## src/rtl/uart_pkg.sv

```systemverilog
// Shared UART constants and helpers for the word assembler and its gap timer.
package uart_pkg;

  localparam int UART_BYTE_W = 8;

  // Selects which end of the word the first received byte fills.
  typedef enum logic {
    LANE_LSB_FIRST = 1'b0,
    LANE_MSB_FIRST = 1'b1
  } lane_order_e;

  function automatic int byte_count_width(input int bytes_per_word);
    return $clog2(bytes_per_word + 1);
  endfunction

endpackage

```

## src/rtl/uart_gap_timer.sv

```systemverilog
// Inter-byte gap timer: reloads on every accepted byte, counts down while a
// partial word is pending and flags expiry at terminal count.
module uart_gap_timer #(
  parameter int TIMEOUT_CYCLES = 100000
) (
  input  logic clk,
  input  logic rst_n,
  input  logic load,
  input  logic run,
  output logic expire
);

  localparam int TW = (TIMEOUT_CYCLES > 2) ? $clog2(TIMEOUT_CYCLES) : 1;
  localparam logic [TW-1:0] LOAD_VAL = TW'(TIMEOUT_CYCLES - 1);

  logic [TW-1:0] cnt_q, cnt_d;

  always_comb begin
    cnt_d = cnt_q;
    if (load) begin
      cnt_d = LOAD_VAL;
    end else if (run && (cnt_q != '0)) begin
      cnt_d = cnt_q - 1'b1;
    end
  end

  // Terminal count is reached TIMEOUT_CYCLES-1 edges after the reload.
  assign expire = run && (cnt_q == '0);

  always_ff @(posedge clk or negedge rst_n) begin
    if (!rst_n) begin
      cnt_q <= '0;
    end else begin
      cnt_q <= cnt_d;
    end
  end

endmodule

```

## src/rtl/uart_word_assembler.sv

```systemverilog
// Packs received UART bytes into words with a valid/ready output stage.
// Optional inter-byte timeout is built when WORD_TIMEOUT_EN is defined.
module uart_word_assembler
  import uart_pkg::*;
#(
  parameter int BYTES_PER_WORD = 4,
  parameter int MSB_FIRST      = 0,
  parameter int TIMEOUT_CYCLES = 100000
) (
  input  logic                                         clk,
  input  logic                                         rst_n,
  input  logic [UART_BYTE_W-1:0]                       byte_data,
  input  logic                                         byte_valid,
  input  logic                                         byte_error,
  output logic [UART_BYTE_W*BYTES_PER_WORD-1:0]        word_data,
  output logic                                         word_valid,
  input  logic                                         word_ready,
  output logic [byte_count_width(BYTES_PER_WORD)-1:0]  byte_count,
  output logic                                         overrun,
  output logic                                         frame_err,
  output logic                                         timeout
);

  localparam int CNT_W  = byte_count_width(BYTES_PER_WORD);
  localparam int WORD_W = UART_BYTE_W * BYTES_PER_WORD;
  localparam lane_order_e ORDER = (MSB_FIRST != 0) ? LANE_MSB_FIRST : LANE_LSB_FIRST;
  localparam logic [CNT_W-1:0] LAST_IDX = CNT_W'(BYTES_PER_WORD - 1);

  if (BYTES_PER_WORD < 2 || BYTES_PER_WORD > 8 || TIMEOUT_CYCLES < 2) begin : g_bad_params
    $error("uart_word_assembler: illegal parameter combination");
  end

  logic [WORD_W-1:0] asm_q, asm_d;
  logic [WORD_W-1:0] word_q, word_d;
  logic [CNT_W-1:0]  cnt_q, cnt_d;
  logic              valid_q, valid_d;
  logic              overrun_q, overrun_d;
  logic              frame_err_q, frame_err_d;

  logic              accept, err_strobe, expire;
  logic [CNT_W-1:0]  cnt_base, lane;
  logic [WORD_W-1:0] asm_base, asm_fill;
  logic              complete;

  assign accept     = byte_valid && !byte_error;
  assign err_strobe = byte_valid && byte_error;

`ifdef WORD_TIMEOUT_EN
  logic timeout_q;

  uart_gap_timer #(
    .TIMEOUT_CYCLES(TIMEOUT_CYCLES)
  ) u_gap_timer (
    .clk   (clk),
    .rst_n (rst_n),
    .load  (accept),
    .run   (cnt_q != '0),
    .expire(expire)
  );

  always_ff @(posedge clk or negedge rst_n) begin
    if (!rst_n) begin
      timeout_q <= 1'b0;
    end else begin
      timeout_q <= expire;
    end
  end

  assign timeout = timeout_q;
`else
  assign expire  = 1'b0;
  assign timeout = 1'b0;
`endif

  always_comb begin
    // An expiring partial word is dropped first, so a byte arriving in the
    // same cycle starts a fresh word.
    cnt_base = expire ? '0 : cnt_q;
    asm_base = expire ? '0 : asm_q;
    lane     = (ORDER == LANE_MSB_FIRST) ? (LAST_IDX - cnt_base) : cnt_base;

    asm_fill = asm_base;
    for (int i = 0; i < BYTES_PER_WORD; i++) begin
      if (lane == CNT_W'(i)) begin
        asm_fill[i*UART_BYTE_W +: UART_BYTE_W] = byte_data;
      end
    end

    complete    = accept && (cnt_base == LAST_IDX);

    cnt_d       = cnt_base;
    asm_d       = asm_base;
    word_d      = word_q;
    valid_d     = valid_q && !word_ready;
    overrun_d   = 1'b0;
    frame_err_d = 1'b0;

    if (err_strobe) begin
      cnt_d       = '0;
      asm_d       = '0;
      frame_err_d = 1'b1;
    end else if (accept) begin
      if (complete) begin
        cnt_d = '0;
        asm_d = '0;
        // Holding register frees up this cycle if the consumer accepts now.
        if (!valid_q || word_ready) begin
          word_d  = asm_fill;
          valid_d = 1'b1;
        end else begin
          overrun_d = 1'b1;
        end
      end else begin
        cnt_d = cnt_base + 1'b1;
        asm_d = asm_fill;
      end
    end
  end

  always_ff @(posedge clk or negedge rst_n) begin
    if (!rst_n) begin
      asm_q       <= '0;
      word_q      <= '0;
      cnt_q       <= '0;
      valid_q     <= 1'b0;
      overrun_q   <= 1'b0;
      frame_err_q <= 1'b0;
    end else begin
      asm_q       <= asm_d;
      word_q      <= word_d;
      cnt_q       <= cnt_d;
      valid_q     <= valid_d;
      overrun_q   <= overrun_d;
      frame_err_q <= frame_err_d;
    end
  end

  assign word_data  = word_q;
  assign word_valid = valid_q;
  assign byte_count = cnt_q;
  assign overrun    = overrun_q;
  assign frame_err  = frame_err_q;

endmodule

```

## config.mk

```make
export PLATFORM = ihp-sg13g2
export DESIGN_NAME = uart_word_assembler
export DESIGN_NICKNAME = d
export VERILOG_FILES = /design/src/rtl/uart_pkg.sv /design/src/rtl/uart_gap_timer.sv /design/src/rtl/uart_word_assembler.sv
export SDC_FILE = /design/constraint.sdc
export NUM_CORES = 1
export LEC_CHECK = 0
export BUFFER_PORTS_ARGS = -buffer_cell sg13g2_buf_2
export CAP_MARGIN = 15
export CORE_ASPECT_RATIO = 0.5
export CORE_MARGIN = 22
export CORE_UTILIZATION = 40
export DETAILED_ROUTE_END_ITERATION = 10
export GPL_TIMING_DRIVEN = 0
export PLACE_DENSITY_LB_ADDON = 0.2
export SLEW_MARGIN = 10
export SYNTH_ARGS = -nofsm -noshare
export SYNTH_HDL_FRONTEND = slang
export SYNTH_HIERARCHICAL = 1
export SYNTH_SLANG_ARGS = --single-unit
```

## constraint.sdc

```tcl
create_clock -name clk -period 1.1 [get_ports clk]
set_input_delay 0.055 -clock clk [delete_from_list [all_inputs] [get_ports clk]]
set_output_delay 0.055 -clock clk [all_outputs]
set_load 0.02 [all_outputs]
```

==> reports/qor.csv, run 1 <==
stage;metric;value;unit
outcome;status;finished, violations left;
outcome;violated checks;max-fanout violations;
floorplanning;Die X;204.1;microns
setup_path;CP max-delay cell;dfrbpq_2;
setup_path;slowest cell delay on critical path;0.21;ns
clock_network;total CTS buffers;17;
grt;first-pass GRT wire length;15740;microns
power;leak pwr;388.1;nW
logic_synthesis;most frequent cell after synthesis;dfrbpq_1;
floorplanning;Well Taps;0;
setup_path;Crit path top cell by count;buf_16;
sta;Final min period;1.079;ns
sta;Setup Viol. Count Final;0;
logic_synthesis;synthesized area;0.005126;sq mm
setup_path;Buffers & Inverters on Critical Path;4;
sta;setup ws final;0.02113;ns
logic_synthesis;Netlist cell types;29;
clock_network;CTS tree;built;
sta;Max-Slew Margin vs Limit;90.31;%
setup_path;Worst setup SP type;register;
finish;Final #Nets;354;
grt;vias in the first global route;2291;
power;Int Pwr;6.378;mW
route;Vias/cell;5.675;
floorplanning;chip height;124.0;microns
run;max cap viols;0;
logic_synthesis;Syn Inst Count;230;
logic_synthesis;Syn. warnings;3;
route;1st-pass router iterations;4;
grt;GRT Total Usage;5.665;%
logic_synthesis;Synth area leader;dfrbpq_1;
setup_path;delay-heaviest family, CP;buffers and inverters;
clock_network;CTS sink cnt;62;
logic_synthesis;Synth Flop Type;dfrbpq_1;
placement;Setup WS pre-CTS;-0.4393;ns
logic_synthesis;share of the synthesized area in the top cell type;59.26;%
sta;Max Slew Vio Count;0;
logic_synthesis;Seq/Total Area, Yosys;59.26;%
power;switching share of power;18.87;%
grt;pin count of the biggest net entering global routing;17;
power;VDD IR max;30070;uV
logic_synthesis;Post-Synthesis Mean Instance Area;22.29;sq um
floorplanning;Initial Util;42.42;%
setup_path;Critical Path, Cell by Cell;buf_16 -> nand2b_2 -> or2_2 -> nor2b_2 -> buf_8 -> buf_16 -> buf_16 -> mux2_1;
route;Final ANT Viol Nets;0;
power;share of total power in the clock network;40.2;%
sta;final hold vios;0;
finish;Synth-to-Final Area Change;37.27;%
power;PD cells;1117;mW/mm^2
setup_path;Arrival @ worst endpoint;1.25;ns
logic_synthesis;Area contributors post-synth;dfrbpq_1, mux2_1, o21ai_1;
clock_network;htree depth;4;
logic_synthesis;simple-gate share of the synthesized area;6.833;%
placement;Final HPWL DP;7303;microns
logic_synthesis;#FFs+latches synth;62;
clock_network;Reg clk slew, reported paths;0.03;ns
placement;Port Buf Inserts;50;
setup_path;Crit path required time;1.27;ns
sta;setup TNS;0;ns
route;DRC viols;0;
finish;ant diodes;0;
setup_path;worst-path fanout max;8;
route;vias;2009;
logic_synthesis;Post-synth top cells;dfrbpq_1, mux2_1, inv_1;
logic_synthesis;compound-cell area share of the yosys netlist;7.706;%
clock_network;Clock Tree Root;buf_8;
power;Comb power frac;13.1;%
placement;RD Place Congestion;0.5027;
sta;crit share post-route;98.08;%
sta;RSZ-0062 raised after global routing;true;
sta;max-fanout violation count;1;
setup_path;Setup crit end kind;register;
power;Psw;1.483;mW
finish;share of cells above drive strength 1;28.25;%
grt;initial antenna violation count;0;
power;sequential share of power;46.7;%
logic_synthesis;mux cell area share after synthesis;17.06;%
logic_synthesis;combinational family with the most area after synthesis;multiplexers;
grt;total grt overflow;0;
worst_hold_path;Hold WC Path Type;input pin to register;
clock_network;clk buf depth;2;
sta;Least-Margin Pin Slew;0.2429;ns
clock_network;clock latency at the later pin of the worst-skew pair;0.29;ns
floorplanning;Core Region;0.01208;sq mm
route;initial DRC count;80;
sta;Fmax;0.9269;GHz
logic_synthesis;syn nets;243;
setup_path;critical path type;register to register;
logic_synthesis;post-synthesis xor/xnor area fraction;0.2832;%
route;DRT Wirelength;10230;microns
floorplanning;num rows;20;
route;WL per Instance;28.91;microns
sta;Setup Skew;0.003900;ns
floorplanning;# IOs;52;
floorplanning;die area;0.02532;sq mm
path summary, 6_finish.rpt:
kind / from / endpoint / slack [ns] / cells past startpoint
worst min-delay path: byte_data[7] / asm_q[15] / 0.02 / 3
worst max register to register: byte_count[1] / word_data[6] / 0.02 / 8
max in group asynchronous: rst_n / asm_q[18] / 0.35 / 4
min in group asynchronous: rst_n / word_data[8] / 0.19 / 2
worst min register to register: asm_q[13] / asm_q[13] / 0.30 / 2
worst max-delay path: byte_count[1] / word_data[6] / 0.02 / 8
per-layer routing:
layer / vias to the layer above / GRT usage [%] / wire [microns]
Metal1: 1063 / - / -
Metal2: 910 / 13.47 / 5342
Metal5: - / 0 / 0
Metal3: 36 / 9.615 / 4718
Metal4: 0 / 0 / 172
kinds of logic (layout without fill, tap and decap cells):
logic type,Yosys count,count (layout)
simple gates,37,37
xor+xnor,1,1
other cells,1,1
compound gates,40,40
mux,48,48
buf+inv,41,165
flops,62,62
flip-flops by register name (all words and copies together), names as in the netlist:
signal,flops
asm_q,24
word_valid,1
word_data,32
overrun,1
frame_err,1
byte_count,3
what timing repair did:
item / CTS / global route
pin swaps: 6 / 3
resized for setup: 21 / 1
setup buffers: 10 / 8
hold buffers: 9 / 0
hold endpoints to repair: 9 / 0
setup endpoints to repair: 56 / 47
layout by cell type, fill, tap and decap left out, types with 3 or more instances in the layout:
master and count:
buf_1 42, o21ai_1 22, buf_16 23, a22oi_1 16, mux2_1 46, buf_2 53, dfrbpq_1 59, buf_8 8
dfrbpq_2 3, nand2_1 18, dlygate4sd3_1 9, inv_1 28
final cells by class:
class	instances	area [sq um]
Timing Repair Buffer	95	1121
Tie cell	1	7.258
Sequential cell	62	3043
Fill cell	591	5048
Inverter	26	141.5
Buffer	12	228.6
Clock inverter	2	10.89
Multi-Input combinational cell	126	1640
Clock buffer	30	843.7
power groups by stage:
| stage | Sequential (mW) | Combinational [mW] | Clock, mW |
|---|---|---|---|
| final | 3.68 | 1.03 | 3.16 |
| after global routing | 3.70 | 1.12 | 3.29 |
| after CTS | 3.68 | 1.05 | 3.20 |
| after detailed placement | 3.70 | 0.956 | 0 |
| after global placement | 3.69 | 0.930 | 0 |
| after floorplan | 3.84 | 0.403 | 0 |
stage by stage:
| stage | cell area [sq um] | power [mW] | hold slack (ns) | utilization, % | instances |
|---|---|---|---|---|---|
| 2_1_floorplan | 5127 | 4.244 | 0.1506 | - | 230 |
| 3_3_place_gp | 5581 | 4.623 | 0.2560 | 46.19 | 280 |
| 3_5_place_dp | 5712 | 4.657 | 0.2681 | 47.27 | 298 |
| 4_1_cts | 7033 | 7.925 | 0.007784 | 58.20 | 349 |
| 5_1_grt | 7036 | 8.113 | 0.01424 | 58.23 | 354 |
| 6_report | 7036 | 7.862 | 0.01618 | 58.23 | 354 |
worst reg2reg max path, delay by kind of cell (launching register included):
family,cells,stage delay (ns)
buffers and inverters,4,0.34
and+or+nand+nor,3,0.24
DFF,1,0.21
muxes,1,0.15
Note: power is estimated with default switching activity, not from simulation.
==> inputs of run 2 (changes only) <==
ABC_CLOCK_PERIOD_IN_PS = 1100   (was unset)
CORE_UTILIZATION = 49   (was 40)
==> reports/qor.csv, run 2 (synthesized netlist as in run 1, its figures left out) <==
stage;metric;value;unit;change
sta;Final min period;1.072;ns;was 1.079 ns
clock_network;Reg clk slew, reported paths;0.03;ns;about the same
finish;fillcell total;404;;was 591
setup_path;worst-path fanout max;8;;unchanged
floorplanning;die area;0.02194;sq mm;was 0.02532 sq mm
outcome;violated checks;max-fanout violations;;unchanged
run;max cap viols;0;;unchanged
finish;max reg flops;32;;unchanged
power;VDD IR max;10100;uV;was 30070 uV
clock_network;CTS tree;built;;unchanged
finish;final instance area;0.007045;sq mm;was 0.007036 sq mm
setup_path;Arrival @ worst endpoint;1.24;ns;was 1.25 ns
finish;Register Area;0.003043;sq mm;unchanged
grt;vias in the first global route;2280;;was 2291
sta;Max Slew Vio Count;0;;unchanged
sta;Max-Slew Margin vs Limit;90.24;%;was 90.31%
power;PD cells;1119;mW/mm^2;was 1117 mW/mm^2
route;WL per Instance;28.72;microns;was 28.91 microns
grt;first-pass GRT wire length;15720;microns;was 15740 microns
floorplanning;Initial Util;52.14;%;was 42.42%
grt;initial antenna violation count;0;;unchanged
finish;most common cell after layout, fill and taps aside;dfrbpq_1;;unchanged
clock_network;CTS sink cnt;62;;unchanged
route;DRT Wirelength;10310;microns;was 10230 microns
placement;RD Place Congestion;0.5022;;was 0.5027
route;1st-pass router iterations;4;;unchanged
floorplanning;Die X;188.6;microns;was 204.1 microns
finish;Synth-to-Final Area Change;37.45;%;was 37.27%
finish;share of cells above drive strength 1;28.41;%;was 28.25%
clock_network;clock latency at the later pin of the worst-skew pair;0.29;ns;about the same
sta;Least-Margin Pin Slew;0.2446;ns;was 0.2429 ns
grt;pin count of the biggest net entering global routing;17;;unchanged
sta;Setup Skew;0.01166;ns;was 0.003900 ns
worst_hold_path;Hold WC Path Type;input pin to register;;unchanged
power;leak pwr;247.6;nW;was 388.1 nW
placement;Setup WS pre-CTS;-0.4530;ns;was -0.4393 ns
sta;final hold vios;0;;unchanged
floorplanning;# IOs;52;;unchanged
clock_network;htree depth;4;;unchanged
worst_hold_path;hold endpoint;asm_q[7];;was asm_q[15]
setup_path;end of the worst register-to-register path;asm_q[22];;was word_data[6]
sta;Fmax;0.9332;GHz;was 0.9269 GHz
grt;GRT Total Usage;6.388;%;was 5.665%
sta;Setup Viol. Count Final;0;;unchanged
floorplanning;Well Taps;0;;unchanged
finish;Final #Nets;359;;was 354
route;DRC viols;0;;unchanged
setup_path;reg-to-reg slack, setup;0.03;ns;was 0.02 ns
worst_hold_path;worst hold start;byte_data[7];;unchanged
sta;RSZ-0062 raised after global routing;true;;unchanged
clock_network;Clock Tree Root;buf_8;;unchanged
finish;ant diodes;0;;unchanged
floorplanning;num rows;18;;was 20
route;Final ANT Viol Nets;0;;unchanged
route;Vias/cell;5.783;;was 5.675
setup_path;Crit path required time;1.26;ns;was 1.27 ns
sta;crit share post-route;97.41;%;was 98.08%
setup_path;Reg2Reg Depth;8;;unchanged
sta;max-fanout violation count;1;;unchanged
worst_hold_path;depth of the worst hold-timing path;3;;unchanged
setup_path;critical path type;register to register;;unchanged
setup_path;Worst setup SP type;register;;unchanged
setup_path;Crit Reg-Reg Startpoint;byte_count[0];;was byte_count[1]
finish;footprint of the multi-input gates;0.001640;sq mm;unchanged
route;vias;2076;;was 2009
setup_path;Setup crit end kind;register;;unchanged
placement;Port Buf Inserts;50;;unchanged
clock_network;clk buf depth;2;;unchanged
outcome;status;finished, violations left;;unchanged
sta;setup ws final;0.02847;ns;was 0.02113 ns
floorplanning;Core Region;0.009830;sq mm;was 0.01208 sq mm
placement;placed cell area;0.005719;sq mm;was 0.005712 sq mm
placement;Final HPWL DP;6937;microns;was 7303 microns
finish;most frequent cells in the layout;dfrbpq_1, buf_2, buf_1, mux2_1, inv_1;;was dfrbpq_1, buf_2, mux2_1
floorplanning;chip height;116.3;microns;was 124.0 microns
clock_network;total CTS buffers;17;;unchanged
grt;total grt overflow;0;;unchanged
route;initial DRC count;93;;was 80
==> run 2: cell count changes in the layout (fill, tap and decap cells not counted), sizes merged <==
cell and delta:
buf +6, dlygate4sd3 -1
==> run 2: repair_timing <==
action / in CTS / in global routing
endpoints found under the setup margin: 56 / 53
hold buffers: 8 / 0
pin swaps: 6 / 3
endpoints found under the hold margin: 9 / 0
gates resized for setup: 20 / 5
setup buffers: 16 / 7
==> run 2: through the flow <==
| step | power, mW | util, % | instances | hold slack [ns] | TNS [ns] |
|---|---|---|---|---|---|
| 4_1_cts | 7.904 | 71.41 | 354 | 0.003682 | -0.02266 |
| 6_report | 7.886 | 71.67 | 359 | 0.01131 | 0 |
| 3_5_place_dp | 4.648 | 58.18 | 299 | 0.2575 | -14.48 |
| 3_3_place_gp | 4.608 | 56.77 | 280 | 0.2561 | 0 |
| 2_1_floorplan | 4.244 | - | 230 | 0.1506 | 0 |
| 5_1_grt | 8.136 | 71.67 | 359 | 0.001963 | -0.2989 |
==> run 2: worst max-delay path, stage by stage, from the launching register on <==
cell      delay (ns)
dfrbpq_2        0.20
buf_4           0.09
buf_8           0.08
nand2b_2        0.13
buf_2           0.11
nor3_2          0.10
buf_8           0.11
a22oi_1         0.08
inv_1           0.05
==> run 2: cell type report <==
type	instances	share of cell area, %
multi-input combinational	126	23.28
timing repair buffer	100	16.02
clock buffer	30	11.98
buffer	12	3.271
clock inverter	2	0.1545
tie	1	0.1030
sequential	62	43.19
inverter	26	2.009
==> run 2: worst max-delay path by stage <==
| stage | slack (ns) | from | to | cells after the start |
|---|---|---|---|---|
| finish | 0.03 | byte_count[0] | asm_q[22] | 8 |
| global route | -0.05 | byte_count[0] | asm_q[22] | 8 |
| CTS | -0.01 | byte_count[2] | word_data[16] | 8 |
| detailed placement | -0.45 | byte_count[1] | word_data[29] | 9 |
| global placement | 0.004 | byte_count[2] | word_data[16] | 7 |
| floorplan | 0.03 | byte_count[2] | word_data[0] | 7 |
==> run 2: per-layer routing <==
| metal | part of all wire, % | vias up | track usage, % | routed length [microns] |
|---|---|---|---|---|
| Metal5 | 0 | - | 0 | 0 |
| Metal4 | 1.2 | 0 | 0 | 122 |
| Metal3 | 45 | 26 | 10.48 | 4649 |
| Metal2 | 54 | 974 | 15.68 | 5537 |
| Metal1 | - | 1076 | - | - |
==> run 2: power breakdown <==
group / switching, mW / total, mW / internal, mW
clock: 0.867 / 3.18 / 2.31
combinational: 0.529 / 1.04 / 0.506
sequential: 0.110 / 3.67 / 3.56
==> inputs of run 3 (changes only) <==
ABC_CLOCK_PERIOD_IN_PS = 890   (was 1100)
clock period = 0.89 ns   (was 1.1 ns; I/O delays follow)
==> reports/qor.csv, run 3 (synthesized netlist as in run 1, its figures left out) <==
stage;metric;value;unit;change
grt;Metal4 usage;0;%;unchanged
route;wl on Metal2;5552;microns;was 5537 microns
placement;Final HPWL DP;6841;microns;was 6937 microns
placement;Placed Cells;297;;was 299
grt;GRT Total Usage;6.623;%;was 6.388%
finish;fillcell total;385;;was 404
floorplanning;num rows;18;;unchanged
sta;Fmax;0.9339;GHz;was 0.9332 GHz
floorplanning;Die X;188.6;microns;unchanged
sta;max-fanout violation count;1;;unchanged
setup_path;Crit path required time;1.04;ns;was 1.26 ns
grt;first-pass GRT wire length;15960;microns;was 15720 microns
finish;footprint of the multi-input gates;0.001653;sq mm;was 0.001640 sq mm
floorplanning;Core Region;0.009830;sq mm;unchanged
finish;Final Util;73.59;%;was 71.67%
finish;Register Area;0.003043;sq mm;unchanged
route;Vias/cell;5.713;;was 5.783
sta;Max-Slew Margin vs Limit;90.40;%;was 90.24%
run;max cap viols;0;;unchanged
power;VDD IR max;8347;uV;was 10100 uV
sta;crit share post-route;120.3;%;was 97.41%
setup_path;reg-to-reg slack, setup;-0.18;ns;was 0.03 ns
setup_path;worst-path fanout max;8;;unchanged
finish;most common cell after layout, fill and taps aside;dfrbpq_1;;unchanged
setup_path;critical path type;register to register;;unchanged
sta;Max Slew Vio Count;0;;unchanged
route;Metal3 WL;4688;microns;was 4649 microns
finish;Final #Nets;365;;was 359
grt;Metal3 usage;11.33;%;was 10.48%
floorplanning;# IOs;52;;unchanged
outcome;status;finished, violations left;;unchanged
route;DRT Wirelength;10410;microns;was 10310 microns
route;initial DRC count;88;;was 93
grt;total grt overflow;0;;unchanged
worst_hold_path;Hold WC Path Type;input pin to register;;unchanged
sta;final hold vios;0;;unchanged
clock_network;Reg clk slew, reported paths;0.03;ns;about the same
finish;max reg flops;32;;unchanged
sta;Setup Skew;0.005820;ns;was 0.01166 ns
clock_network;Clock Tree Root;buf_8;;unchanged
clock_network;clock latency at the later pin of the worst-skew pair;0.29;ns;about the same
setup_path;Arrival @ worst endpoint;1.22;ns;was 1.24 ns
finish;most frequent cells in the layout;dfrbpq_1, buf_2, mux2_1;;was dfrbpq_1, buf_2, buf_1, mux2_1, inv_1
power;PD cells;1349;mW/mm^2;was 1119 mW/mm^2
setup_path;Worst setup SP type;register;;unchanged
finish;Layout Cells excl Fill;363;;was 359
sta;Final min period;1.071;ns;was 1.072 ns
floorplanning;Well Taps;0;;unchanged
route;Metal4 Wirelength;125;microns;was 122 microns
route;Final ANT Viol Nets;0;;unchanged
grt;Most Used Layer, Global Route;Metal2;;unchanged
clock_network;htree depth;4;;unchanged
outcome;violated checks;max-fanout violations, negative setup slack;;was max-fanout violations
finish;Synth-to-Final Area Change;41.13;%;was 37.45%
floorplanning;chip height;116.3;microns;unchanged
clock_network;CTS tree;built;;unchanged
grt;vias in the first global route;2262;;was 2280
power;leak pwr;241.3;nW;was 247.6 nW
floorplanning;Initial Util;52.14;%;unchanged
placement;Port Buf Inserts;50;;unchanged
clock_network;clk buf depth;2;;unchanged
grt;Metal2 Use GR;15.64;%;was 15.68%
sta;RSZ-0062 raised after global routing;true;;unchanged
finish;share of cells above drive strength 1;30.30;%;was 28.41%
grt;initial antenna violation count;0;;unchanged
sta;final hold slack;0.03895;ns;was 0.01131 ns
clock_network;total CTS buffers;17;;unchanged
grt;pin count of the biggest net entering global routing;17;;unchanged
finish;ant diodes;0;;unchanged
route;vias;2074;;was 2076
sta;Setup Viol. Count Final;57;;was 0
clock_network;CTS sink cnt;62;;unchanged
route;1st-pass router iterations;6;;was 4
sta;setup ws final;-0.1807;ns;was 0.02847 ns
placement;RD Place Congestion;0.5058;;was 0.5022
floorplanning;die area;0.02194;sq mm;unchanged
sta;Least-Margin Pin Slew;0.2407;ns;was 0.2446 ns
route;WL per Instance;28.67;microns;was 28.72 microns
setup_path;Setup crit end kind;register;;unchanged
route;DRC viols;0;;unchanged
-- run 3: cell count changes in the layout (fill, tap and decap cells not counted), sizes merged --
cell,delta
dlygate4sd3,+1
buf,+3
-- run 3: through the flow --
step / TNS [ns] / setup slack, ns / area (sq um) / total power [mW]
after floorplan: -6.160 / -0.1764 / 5142 / 5.254
after global placement: -16.71 / -0.2273 / 5596 / 5.711
after detailed placement: -23.71 / -0.6085 / 5719 / 5.748
after CTS: -9.172 / -0.2214 / 7158 / 9.758
after global routing: -10.13 / -0.2272 / 7234 / 10.08
final: -8.185 / -0.1807 / 7234 / 9.756
-- run 3: power by group --
group          switching [mW]  internal (mW)
clock                    1.04           2.83
combinational           0.660          0.680
sequential              0.139           4.41
total                    1.84           7.91
-- run 3: layout make-up --
cell class,count,area share [%]
Sequential cell,62,42.06
Multi-Input combinational cell,126,22.85
Timing Repair Buffer,107,18.13
Clock buffer,28,11.46
Buffer,11,3.286
Inverter,26,1.956
Clock inverter,2,0.1505
Tie cell,1,0.1003
-- run 3: worst paths after layout --
kind | depth (start not counted) | startpoint | to
max | 8 | byte_count[0] | asm_q[1]
min | 4 | byte_valid | byte_count[1]
max reg2reg | 8 | byte_count[0] | asm_q[1]
min reg2reg | 2 | byte_count[2] | byte_count[2]
max in group asynchronous | 3 | rst_n | word_data[26]
min in group asynchronous | 2 | rst_n | word_data[30]
-- run 3: repair_timing --
| action | CTS | global route |
|---|---|---|
| setup endpoints to repair | 57 | 58 |
| setup buffers | 19 | 12 |
| pin swaps | 6 | 13 |
| gates resized for setup | 30 | 5 |
| hold buffers | 9 | 0 |
| hold endpoints to repair | 17 | 0 |
-- run 3: critical path, cell delays in order, from the launching register on --
cell and delay, ns:
dfrbpq_2 0.19, buf_2 0.09, buf_8 0.08, buf_16 0.07, nand2b_2 0.13, nor4_2 0.14
buf_8 0.13, nand2_2 0.05, o21ai_1 0.05
-- run 3: metal layers --
layer,part of all wire (%),vias to the layer above
Metal1,-,1089
Metal2,53,949
Metal3,45,34
Metal4,1.2,2
Metal5,0.40,-
